==> config.mk <==
export PLATFORM = ihp-sg13g2
export DESIGN_NAME = aes_spi_frame_if
export DESIGN_NICKNAME = d
export VERILOG_FILES = /design/src/rtl/aes_spi_frame_if.sv
export SDC_FILE = /design/constraint.sdc
export NUM_CORES = 1
export LEC_CHECK = 0
export ABC_AREA = 1
export BUFFER_PORTS_ARGS = -buffer_cell sg13g2_buf_2
export CORE_MARGIN = 20
export CORE_UTILIZATION = 50
export DETAILED_ROUTE_END_ITERATION = 10
export PLACE_DENSITY = 0.69
export SLEW_MARGIN = 20
export SYNTH_ARGS = -nofsm -noshare
export SYNTH_HDL_FRONTEND = slang
export SYNTH_SLANG_ARGS = --single-unit
==> constraint.sdc <==
create_clock -name clk -period 2 [get_ports clk]
set_clock_uncertainty 0.2 [all_clocks]
set_input_delay 0.1 -clock clk [delete_from_list [all_inputs] [get_ports clk]]
set_output_delay 0.1 -clock clk [all_outputs]
set_load 0.02 [all_outputs]
==> src/rtl/aes_spi_frame_if.sv <==
// SPI-slave framing front end for the AES core: shifts in {dir, block, key} MSB-first, hands the fields to the core, then shifts the 128-bit result out on sdo.
// core_start rises SYNC_STAGES+2 clk after load falls and is held until core_ready; done rises 1 clk after core_result_valid.
module aes_spi_frame_if #(
    parameter int K           = 128,
    parameter int INV         = 2,
    parameter int SYNC_STAGES = 2
) (
    input  logic           clk,
    input  logic           reset_n,
    input  logic           sck,
    input  logic           sdi,
    input  logic           load,
    output logic           sdo,
    output logic           done,
    output logic           frame_err,
    output logic           core_start,
    input  logic           core_ready,
    output logic           core_dir,
    output logic [K-1:0]   core_key,
    output logic [127:0]   core_block,
    input  logic [127:0]   core_result,
    input  logic           core_result_valid
);
    localparam int DW    = (INV == 2) ? 8 : 0;
    localparam int FRAME = K + 128 + DW;
    localparam int CW    = $clog2(FRAME + 2);
    localparam logic [CW-1:0] CNT_FRAME = CW'(FRAME);
    localparam logic [CW-1:0] CNT_SAT   = CW'(FRAME + 1);

    typedef enum logic [2:0] {IDLE, SHIFT_IN, CHECK, REQ, WAIT, SHIFT_OUT} state_t;

    state_t                 state, state_nxt;
    logic [SYNC_STAGES-1:0] sck_sync, sdi_sync, load_sync;
    logic                   sck_rise, sck_fall, load_rise, load_fall, sdi_bit;
    logic [FRAME-1:0]       shreg;
    logic [CW-1:0]          bit_cnt;
    logic [127:0]           out_reg;
    logic [6:0]             out_cnt;
    logic [7:0]             dir_byte;
    logic                   frame_ok;

    // Edge events are registered so each one lasts exactly one clk; sdi is
    // captured from the same stage as sck so the bit lines up with its rise.
    always_ff @(posedge clk or negedge reset_n) begin
        if (!reset_n) begin
            sck_sync  <= '0;
            sdi_sync  <= '0;
            load_sync <= '0;
            sck_rise  <= 1'b0;
            sck_fall  <= 1'b0;
            load_rise <= 1'b0;
            load_fall <= 1'b0;
            sdi_bit   <= 1'b0;
        end else begin
            sck_sync  <= {sck_sync[SYNC_STAGES-2:0], sck};
            sdi_sync  <= {sdi_sync[SYNC_STAGES-2:0], sdi};
            load_sync <= {load_sync[SYNC_STAGES-2:0], load};
            sck_rise  <=  sck_sync[SYNC_STAGES-2]  & ~sck_sync[SYNC_STAGES-1];
            sck_fall  <= ~sck_sync[SYNC_STAGES-2]  &  sck_sync[SYNC_STAGES-1];
            load_rise <=  load_sync[SYNC_STAGES-2] & ~load_sync[SYNC_STAGES-1];
            load_fall <= ~load_sync[SYNC_STAGES-2] &  load_sync[SYNC_STAGES-1];
            sdi_bit   <= sdi_sync[SYNC_STAGES-2];
        end
    end

    assign dir_byte = shreg[FRAME-1 -: 8];
    assign frame_ok = (bit_cnt == CNT_FRAME) &&
                      ((INV != 2) || (dir_byte == 8'h00) || (dir_byte == 8'hFF));

    always_ff @(posedge clk or negedge reset_n) begin
        if (!reset_n) state <= IDLE;
        else          state <= state_nxt;
    end

    always_comb begin
        state_nxt = state;
        case (state)
            IDLE:      if (load_rise) state_nxt = SHIFT_IN;
            SHIFT_IN:  if (load_fall) state_nxt = CHECK;
            CHECK:     state_nxt = frame_ok ? REQ : IDLE;
            REQ:       if (core_ready) state_nxt = WAIT;
            WAIT:      if (core_result_valid) state_nxt = SHIFT_OUT;
            SHIFT_OUT: if (sck_fall && out_cnt == 7'd127) state_nxt = IDLE;
            default:   state_nxt = IDLE;
        endcase
        // A new frame start pre-empts whatever is in flight.
        if (load_rise && state != SHIFT_IN) state_nxt = SHIFT_IN;
    end

    always_ff @(posedge clk or negedge reset_n) begin
        if (!reset_n) begin
            shreg      <= '0;
            bit_cnt    <= '0;
            out_reg    <= '0;
            out_cnt    <= '0;
            sdo        <= 1'b0;
            done       <= 1'b0;
            frame_err  <= 1'b0;
            core_start <= 1'b0;
            core_dir   <= 1'b0;
            core_key   <= '0;
            core_block <= '0;
        end else if (load_rise && state != SHIFT_IN) begin
            bit_cnt    <= '0;
            frame_err  <= 1'b0;
            done       <= 1'b0;
            sdo        <= 1'b0;
            core_start <= 1'b0;
        end else begin
            case (state)
                SHIFT_IN: if (sck_rise) begin
                    shreg <= {shreg[FRAME-2:0], sdi_bit};
                    if (bit_cnt != CNT_SAT) bit_cnt <= bit_cnt + CW'(1);
                end
                CHECK: if (!frame_ok) begin
                    frame_err <= 1'b1;
                end else begin
                    core_dir   <= (INV == 2) ? dir_byte[0] : (INV == 1);
                    core_block <= shreg[K +: 128];
                    core_key   <= shreg[K-1:0];
                    core_start <= 1'b1;
                end
                REQ: if (core_ready) core_start <= 1'b0;
                WAIT: if (core_result_valid) begin
                    out_reg <= core_result;
                    sdo     <= core_result[127];
                    done    <= 1'b1;
                    out_cnt <= '0;
                end
                // sdo only moves on sck fall so it is stable across the master's sampling rise.
                SHIFT_OUT: if (sck_fall) begin
                    if (out_cnt == 7'd127) begin
                        done <= 1'b0;
                        sdo  <= 1'b0;
                    end else begin
                        out_reg <= {out_reg[126:0], 1'b0};
                        sdo     <= out_reg[126];
                    end
                    out_cnt <= out_cnt + 7'd1;
                end
                default: ;
            endcase
        end
    end
endmodule

==> reports/metrics.yaml, run 1 <==
status: "complete, but fails checks"
violations: "max-fanout violations"
start_util_pct: 50.7
finalWirelength_um: 105000
critPathRequiredTime_ns: 2.02
synth_area_leaders: "dfrbpq_1, o21ai_1, nand2_1"
syn_area_per_cell_um2: 17.7
yosys.area_share.xor_xnor_pct: 0.0281
h-tree-depth: 4
end_kind: "flip-flop"
setup_viol: 0
synth.mux.area_fraction_pct: 0
drive_gt1_share_pct: 14.9
drv_slew: 0
critical_path.max_fanout: 7
synth_most_common_cell: "o21ai_1"
hpwlAfterDp_um: 77500
port-buffer-count: 395
ys_ff_latch: 681
place_congestion: 0.614
crit_type: "reg2reg"
antenna_left: 0
grt_antenna_before_repair: 0
viasPerCell: 5.85
top_regs: "shreg: 264 flops, core_block: 128 flops, core_key: 128 flops"
synth_comb_area_leader: "compound AO/OA/AOI/OAI gates"
finalHoldViolCount: 0
dp_cells: 3560
ys_warn_count: 1
fanout_violations: 1
leakagePower_nw: 2870
ys_top_cells_by_count: "o21ai_1, nand2_1, dfrbpq_1, inv_1, buf_2"
grt_pass1_wl_um: 160000
numCtsBuffers: 103
finalNonFillerCells: 3813
clkTransAtPathRegs_ns: 0.02
wl_per_cell_um: 27.5
powerDensity_mw_per_mm2: 586
synth-simple-area-share_pct: 13.1
largest_reg_flops: 264
die_h_um: 361
synth_area_mm2: 0.0516
drv_cap: 0
cts_resized: 0
cts.sinks: 681
synth_cells: 2916
syn_nets: 3051
grt_pass1_vias: 23200
fmax_mhz: 549
hold_path_depth: 0
synth_seq_area_share_pct: 64.6
grt_remaining_overflow: 0
synth-compound-area-share_pct: 14.1
finalSetupTns_ns: 0
synth_top_area_share_pct: 64.6
yosysUniqueCellTypes: 25
drc: 0
dr.pass1.iters: 5
diodes: 0
die_area_mm2: 0.131
min_path_type: "reg2reg"
insertion_delay_ns: 0.34
synth.largest_area_cell: "dfrbpq_1"
grt_max_degree: 17
row_count: 84
clock_path_buffers: 3
tapCellCount: 0
area_delta_synth_final_pct: 23.7
worst_pin_slew_ns: 0.240
ios: 396
min_period_over_period_pct: 91.0
fin_crit_ns: 1.82
drt-initial-drc-count: 1036
core_area_mm2: 0.102
largest-register: "shreg"
ys.flop_type: "dfrbpq_1"
irDropWorstVdd_uv: 12400
whs_ns: 0.0262
die_w_um: 361
r2r_cells: 10
start_kind: "flip-flop"
cts-root-buf: "buf_16"
crit_arrival_ns: 1.85
slew-limit-headroom_pct: 90.4
via_count: 22300
cts_tree: "built"
rsz0062_at_grt: "no"
fin_nets: 3938
gr-usage-all-layers_pct: 10.2
==> metrics by stage <==
step	utilization [%]	setup slack (ns)	area [um2]	total power, mW
5_1_grt	62.7	0.0119	63800	38.5
3_3_place_gp	55.4	0.318	56400	24.7
3_5_place_dp	55.4	0.178	56400	24.9
6_report	62.7	0.179	63800	37.4
2_1_floorplan	-	0.587	51600	23.8
4_1_cts	62.7	0.172	63800	37.4
==> per-layer routing <==
metal   global-route usage [%]  wire [um]  vias up
Metal5                       0         60        -
Metal2                    23.4      52300    10300
Metal3                    17.9      50500      354
Metal1                       -          -    11700
Metal4                   0.171       1820        7
==> logic make-up after synthesis <==
| group | count (synthesis) |
|---|---|
| AND/OR/NAND/NOR | 898 |
| AO/OA/AOI/OAI | 800 |
| flip-flops | 681 |
| buffers and inverters | 536 |
| XOR/XNOR | 1 |
==> final cells by class <==
class | count | area [um2]
fillers | 4790 | 38000
flip-flops and latches | 681 | 33400
multi-input cells | 1699 | 14000
repair buffers | 967 | 9340
clock buffers | 114 | 5170
inverters | 351 | 1920
clock inverters | 1 | 5.44
==> cells in the final DEF (no fill, tap or decap), drive strengths merged, types with 8 or more instances in the layout <==
cell type | Yosys | routed
buf | 185 | 943
o21ai | 779 | 779
nand2 | 771 | 771
dfrbpq | 681 | 681
inv | 351 | 352
dlygate4sd3 | 0 | 138
nand2b | 68 | 68
nor2 | 26 | 26
a21oi | 19 | 19
nand3 | 11 | 11
nor2b | 9 | 9
nor3 | 8 | 8
==> power breakdown <==
part / total [mW] / switching, mW / internal [mW]
registers: 20.9 / 0.488 / 20.4
clock network: 12.3 / 4.03 / 8.26
logic: 4.20 / 2.52 / 1.68
total: 37.4 / 7.03 / 30.4
==> path summary, 6_finish.rpt <==
path                                  end  slack (ns)          from
max reg2reg                           sdo        0.18      state[0]
min                          load_sync[1]        0.03  load_sync[0]
max                                   sdo        0.18      state[0]
max in group asynchronous       shreg[27]        0.69       reset_n
min reg2reg                  load_sync[1]        0.03  load_sync[0]
min in group asynchronous  core_block[44]        0.17       reset_n
==> worst max-delay path: stages (launching register included) <==
cell and delay (ns):
dfrbpq_1 0.28, inv_4 0.07, nor3_2 0.18, buf_8 0.14, buf_1 0.15, inv_1 0.10
nand3_1 0.06, nand2_1 0.05, dlygate4sd3_1 0.38, a21oi_1 0.07, nor2_1 0.04
==> what timing repair did <==
item,CTS,global route
endpoints found under the hold margin,145,1
hold buffers,137,1
setup buffers,0,0
(Power assumes the default switching activity.)
==> inputs of run 2 (changes only) <==
Settings changed: CELL_PAD_IN_SITES_DETAIL_PLACEMENT set to 1, CELL_PAD_IN_SITES_GLOBAL_PLACEMENT set to 1, CORE_ASPECT_RATIO set to 0.75, CORE_UTILIZATION 50 to 46, PLACE_DENSITY 0.69 to 0.78.
==> run 2 against run 1 <==
Against the previous run:
- the run still ends with max-fanout violations unresolved
- critical path depth grew 3
- routed wire length grew 15%
- design area is the same
- highest routed layer unchanged
- utilization shrank 5.2 points
- non-clock buffer count grew 7
- critical path type unchanged
- register-to-register slack lost 0.07 ns
- sequential share of layout area is essentially flat
- global-route usage grew 0.61 points
- largest power group unchanged
- via count grew 5.2%
- first-iteration DRC count grew 6.5%
==> reports/metrics.yaml, run 2 (synthesized netlist as in run 1, its figures left out) <==
top_regs: "shreg: 264 flops, core_block: 128 flops, core_key: 128 flops"
die_area_mm2: 0.141  # +7.9%
crit_type: "reg2reg"
ios: 396  # unchanged
largest_reg_flops: 264  # unchanged
drv_slew: 0  # unchanged
fin_util_pct: 57.5  # -5.2 points
largest-register: "shreg"
viasPerCell: 6.14  # +5.0%
drc: 0  # unchanged
dp_cells: 3561  # +0.028%
fanout_violations: 1  # unchanged
layout_common_cells: "o21ai_1, nand2_1, dfrbpq_1"
crit_arrival_ns: 1.88  # +0.03 ns
multi_input_area_mm2: 0.0140  # unchanged
finalWirelength_um: 120000  # +15%
worst_pin_slew_ns: 0.258  # +0.0178 ns
die_h_um: 330  # -8.6%
tapCellCount: 0  # unchanged
end_kind: "flip-flop"
finalHoldViolCount: 0  # unchanged
min_path_type: "reg2reg"
antenna_left: 0  # unchanged
cts-root-buf: "buf_16"
slew-limit-headroom_pct: 89.7  # -0.71 points
place_congestion: 0.513  # -16%
port-buffer-count: 395  # unchanged
via_count: 23500  # +5.2%
insertion_delay_ns: 0.34  # about the same
numCtsBuffers: 103  # unchanged
regArea_mm2: 0.0334  # about the same
hpwlAfterDp_um: 85400  # +10%
grt_antenna_before_repair: 0  # unchanged
final_common_cell: "o21ai_1"
grt_pass1_wl_um: 182000  # +14%
fmax_mhz: 529  # -3.8%
area_delta_synth_final_pct: 23.7  # unchanged
critical_path.max_fanout: 8  # +1
dr.pass1.iters: 4  # -1
finalNonFillerCells: 3820  # +0.18%
fin_crit_ns: 1.89  # +0.0711 ns
leakagePower_nw: 3010  # +4.9%
h-tree-depth: 4  # unchanged
wl_per_cell_um: 31.5  # +15%
cts_tree: "built"
die_w_um: 427  # +18%
status: "complete, but fails checks"
row_count: 76  # -9.5%
drt-initial-drc-count: 1103  # +6.5%
grt_max_degree: 17  # unchanged
clkTransAtPathRegs_ns: 0.03  # about the same
clock_path_buffers: 3  # unchanged
min_period_over_period_pct: 94.6  # +3.6 points
critPathRequiredTime_ns: 1.99  # -0.03 ns
drive_gt1_share_pct: 15.4  # +0.47 points
grt_remaining_overflow: 0  # unchanged
start_util_pct: 46.5  # -4.2 points
start_kind: "flip-flop"
diodes: 0  # unchanged
powerDensity_mw_per_mm2: 592  # +1.1%
fin_nets: 3945  # +0.18%
gr-usage-all-layers_pct: 10.8  # +0.61 points
nFillCells: 7006  # +46%
core_area_mm2: 0.111  # +9.0%
drv_cap: 0  # unchanged
irDropWorstVdd_uv: 22300  # +81%
cts.sinks: 681  # unchanged
setup_viol: 0  # unchanged
grt_pass1_vias: 24600  # +6.0%
violations: "max-fanout violations"
==> run 2: cell count changes in the layout (fill, tap and decap cells not counted) <==
| cell | previous run | this run |
|---|---|---|
| buf_2 | 422 | 440 |
| dfrbpq_2 | 0 | 1 |
| buf_8 | 14 | 9 |
| dfrbpq_1 | 681 | 680 |
| dlygate4sd3_1 | 138 | 137 |
| buf_4 | 5 | 11 |
| buf_16 | 115 | 114 |
| buf_1 | 387 | 377 |
==> run 2: metal layers <==
layer / track usage [%] / vias to the layer above / wire (um)
Metal3: 14.7 / 441 / 45400
Metal2: 30.1 / 11300 / 71400
Metal4: 0.234 / 2 / 3380
Metal5: 0 / - / 17
Metal1: - / 11700 / -
==> run 2: area by class of cell <==
type,count,area share [%]
timing repair buffer,974,14.6
sequential,681,52.3
clock buffer,114,8.10
inverter,351,3.01
clock inverter,1,0.00853
multi-input combinational,1699,22.0
==> run 2: path summary, 6_finish.rpt <==
kind	from	end	slack (ns)	cells past startpoint
min in group asynchronous	reset_n	core_block[64]	0.09	2
worst max register to register	state[2]	out_reg[65]	0.11	13
worst max-delay path	state[2]	out_reg[65]	0.11	13
max in group asynchronous	reset_n	core_key[101]	0.99	4
worst min register to register	sdi_sync[0]	sdi_bit	0.0008	0
worst min-delay path	sdi_sync[0]	sdi_bit	0.0008	0
==> run 2: power breakdown <==
group	switching (mW)	total, mW	internal (mW)
clock network	4.12	12.4	8.27
registers	0.533	20.9	20.4
logic	2.82	4.49	1.67
==> run 2: what timing repair did <==
action                                  in CTS  in global routing
endpoints found under the setup margin       0                 28
hold buffers                               137                  0
endpoints found under the hold margin      139                  0
resized for setup                            0                  2
setup buffers                                0                  7
==> run 2: worst max-delay path, stage by stage (launching register included) <==
cell,delay (ns)
dfrbpq_1,0.25
inv_4,0.05
nor3_1,0.12
nand2b_1,0.11
nand3_1,0.08
nor2_2,0.08
nand2_2,0.06
buf_8,0.09
buf_1,0.08
buf_2,0.12
buf_2,0.13
buf_1,0.17
nand2_1,0.10
o21ai_1,0.09
==> run 2: stage by stage <==
stage	area (um2)	setup TNS (ns)	power [mW]	hold slack (ns)	setup WS [ns]
floorplan	51600	0	23.8	-0.0678	0.587
finish	63800	0	37.8	0.000809	0.108
CTS	63800	0	37.6	0.000648	0.0682
detailed placement	56400	0	25.0	-0.0106	0.0793
global placement	56300	0	24.7	-0.00830	0.232
global route	63800	-0.00556	39.0	0.0111	-0.00556
==> inputs of run 3 (changes only) <==
==> constraint.sdc (replaced) <==
create_clock -name clk -period 2 [get_ports clk]
set_clock_uncertainty 0.2 [all_clocks]
set_input_delay 0.3 -clock clk [delete_from_list [all_inputs] [get_ports clk]]
set_output_delay 0.3 -clock clk [all_outputs]
set_load 0.02 [all_outputs]
==> run 3 against run 2 <==
Against the previous run:
- the run still ends with max-fanout violations unresolved
- setup slack improved by 0.056 ns
- sequential cell count did not move
- combinational power is 2% lower
- count of clock-buffer cells in the layout did not move
- die area stayed put
- utilization is essentially flat
- routed wire length decreased by 0.58%
- design area about the same
- power barely moved
- clock power barely moved
- hold slack improved by 0.019 ns
- sequential power barely moved
- largest cell class unchanged
- largest power group unchanged
- highest routed layer unchanged
==> reports/metrics.yaml, run 3 (synthesized netlist as in run 1, its figures left out) <==
finalWirelength_um: 120000  # -0.58%
numCtsBuffers: 103  # unchanged
fin_crit_ns: 1.84  # -0.0555 ns
hold-path-endpoint: "sck_sync[1]"
grt_pass1_wl_um: 182000  # -0.23%
powerDensity_mw_per_mm2: 592  # about the same
r2r_start: "state[2]"
setup_viol: 0  # unchanged
crit_arrival_ns: 1.81  # -0.07 ns
fanout_violations: 1  # unchanged
grt_remaining_overflow: 0  # unchanged
min_period_over_period_pct: 91.8  # -2.8 points
r2r_cells: 9  # -4
layout_common_cells: "o21ai_1, nand2_1, dfrbpq_1"
finalHoldViolCount: 0  # unchanged
drt-initial-drc-count: 1128  # +2.3%
final_common_cell: "o21ai_1"
start_kind: "flip-flop"
place_congestion: 0.513  # unchanged
slew-limit-headroom_pct: 89.1  # -0.58 points
h-tree-depth: 4  # unchanged
dp_cells: 3563  # +0.056%
regArea_mm2: 0.0334  # unchanged
clock_path_buffers: 3  # unchanged
r2r_slack_ns: 0.16  # +0.06 ns
crit_top_cell: "buf_1"
worstHoldStart: "sck_sync[0]"
cts.sinks: 681  # unchanged
grtUsagemetal3_pct: 14.7  # about the same
grt_max_degree: 17  # unchanged
cp_num_buf_inv: 4  # -2
irDropWorstVdd_uv: 15000  # -33%
row_count: 76  # unchanged
finalSetupTns_ns: 0  # unchanged
global_route.usage.metal4_pct: 0.420  # +0.19 points
grt_antenna_before_repair: 0  # unchanged
multi_input_area_mm2: 0.0140  # unchanged
drive_gt1_share_pct: 16.3  # +0.88 points
nFillCells: 7008  # +0.029%
die_h_um: 330  # unchanged
status: "complete, but fails checks"
top_regs: "shreg: 264 flops, core_block: 128 flops, core_key: 128 flops"
start_util_pct: 46.5  # unchanged
die_area_mm2: 0.141  # unchanged
grt_pass1_vias: 24500  # -0.40%
whs_ns: 0.0203  # +0.0194 ns
ios: 396  # unchanged
hold_path_depth: 0  # unchanged
antenna_left: 0  # unchanged
critical_path.max_fanout: 8  # unchanged
finalNonFillerCells: 3803  # -0.45%
diodes: 0  # unchanged
end_kind: "flip-flop"
largest-register: "shreg"
crit_start: "state[2]"
drc: 0  # unchanged
critPathRequiredTime_ns: 1.97  # -0.02 ns
r2r-end: "out_reg[23]"
via_count: 23500  # -0.017%
crit_chain: "inv_4 -> nor2_1 -> nand3_1 -> nor2_2 -> nand2_2 -> buf_8 -> buf_1 -> buf_1 -> o21ai_1"
cp_slowest_cell: "dfrbpq_1"
drv_slew: 0  # unchanged
leakagePower_nw: 3010  # about the same
crit_path_max_incr_delay_ns: 0.26  # about the same
violations: "max-fanout violations"
grt-busiest-layer: "Metal2"
crit_type: "reg2reg"
gr-usage-all-layers_pct: 10.7  # -0.10 points
wl_per_cell_um: 31.4  # -0.13%
crit_family: "simple AND/OR/NAND/NOR gates"
viasPerCell: 6.17  # +0.43%
rsz0062_at_grt: "no"
port-buffer-count: 395  # unchanged
cts_tree: "built"
metal2_usage_pct: 29.5  # -0.62 points
insertion_delay_ns: 0.34  # about the same
min_path_type: "reg2reg"
dr.pass1.iters: 5  # +1
area_delta_synth_final_pct: 23.6  # about the same
clkTransAtPathRegs_ns: 0.03  # about the same
fin_nets: 3928  # -0.43%
core_area_mm2: 0.111  # unchanged
drv_cap: 0  # unchanged
die_w_um: 427  # unchanged
fmax_mhz: 545  # +3.0%
fin_util_pct: 57.5  # about the same
hpwlAfterDp_um: 85000  # -0.39%
cts-root-buf: "buf_16"
worst_pin_slew_ns: 0.272  # +0.0144 ns
tapCellCount: 0  # unchanged
largest_reg_flops: 264  # unchanged
[run 3: final cells by class]
cell class                 instances  area share [%]
sequential                       681            52.3
multi-input combinational       1699            22.0
timing repair buffer             957            14.6
clock buffer                     114            8.11
inverter                         351            3.01
clock inverter                     1         0.00853
[run 3: how the worst max path moves through the flow]
stage | end | slack (ns) | depth (start not counted)
finish | out_reg[23] | 0.16 | 9
global route | bit_cnt[6] | 0.05 | 11
CTS | bit_cnt[6] | 0.08 | 11
detailed placement | bit_cnt[6] | 0.09 | 11
global placement | shreg[260] | 0.22 | 10
floorplan | out_reg[100] | 0.59 | 13
[run 3: metrics by stage]
| step | total power [mW] | cell area, um2 | setup slack, ns |
|---|---|---|---|
| 6_report | 37.8 | 63800 | 0.164 |
| 2_1_floorplan | 23.8 | 51600 | 0.587 |
| 3_3_place_gp | 24.7 | 56600 | 0.219 |
| 5_1_grt | 38.9 | 63800 | 0.0481 |
| 3_5_place_dp | 25.0 | 56600 | 0.0894 |
| 4_1_cts | 37.5 | 63700 | 0.0826 |
[run 3: per-layer routing]
layer	routed length (um)	up-vias
Metal1	-	11600
Metal2	70400	11400
Metal3	45200	451
Metal4	3870	2
Metal5	22	-
[run 3: report_power, final]
group	switching (mW)	internal [mW]
sequential	0.545	20.4
combinational	2.77	1.61
clock	4.18	8.27
[run 3: timing repair]
action | 4_1_cts | 5_1_grt
gates resized for setup | 0 | 6
endpoints found under the hold margin | 122 | 1
setup endpoints to repair | 0 | 57
hold buffers | 121 | 1
setup buffers | 0 | 3
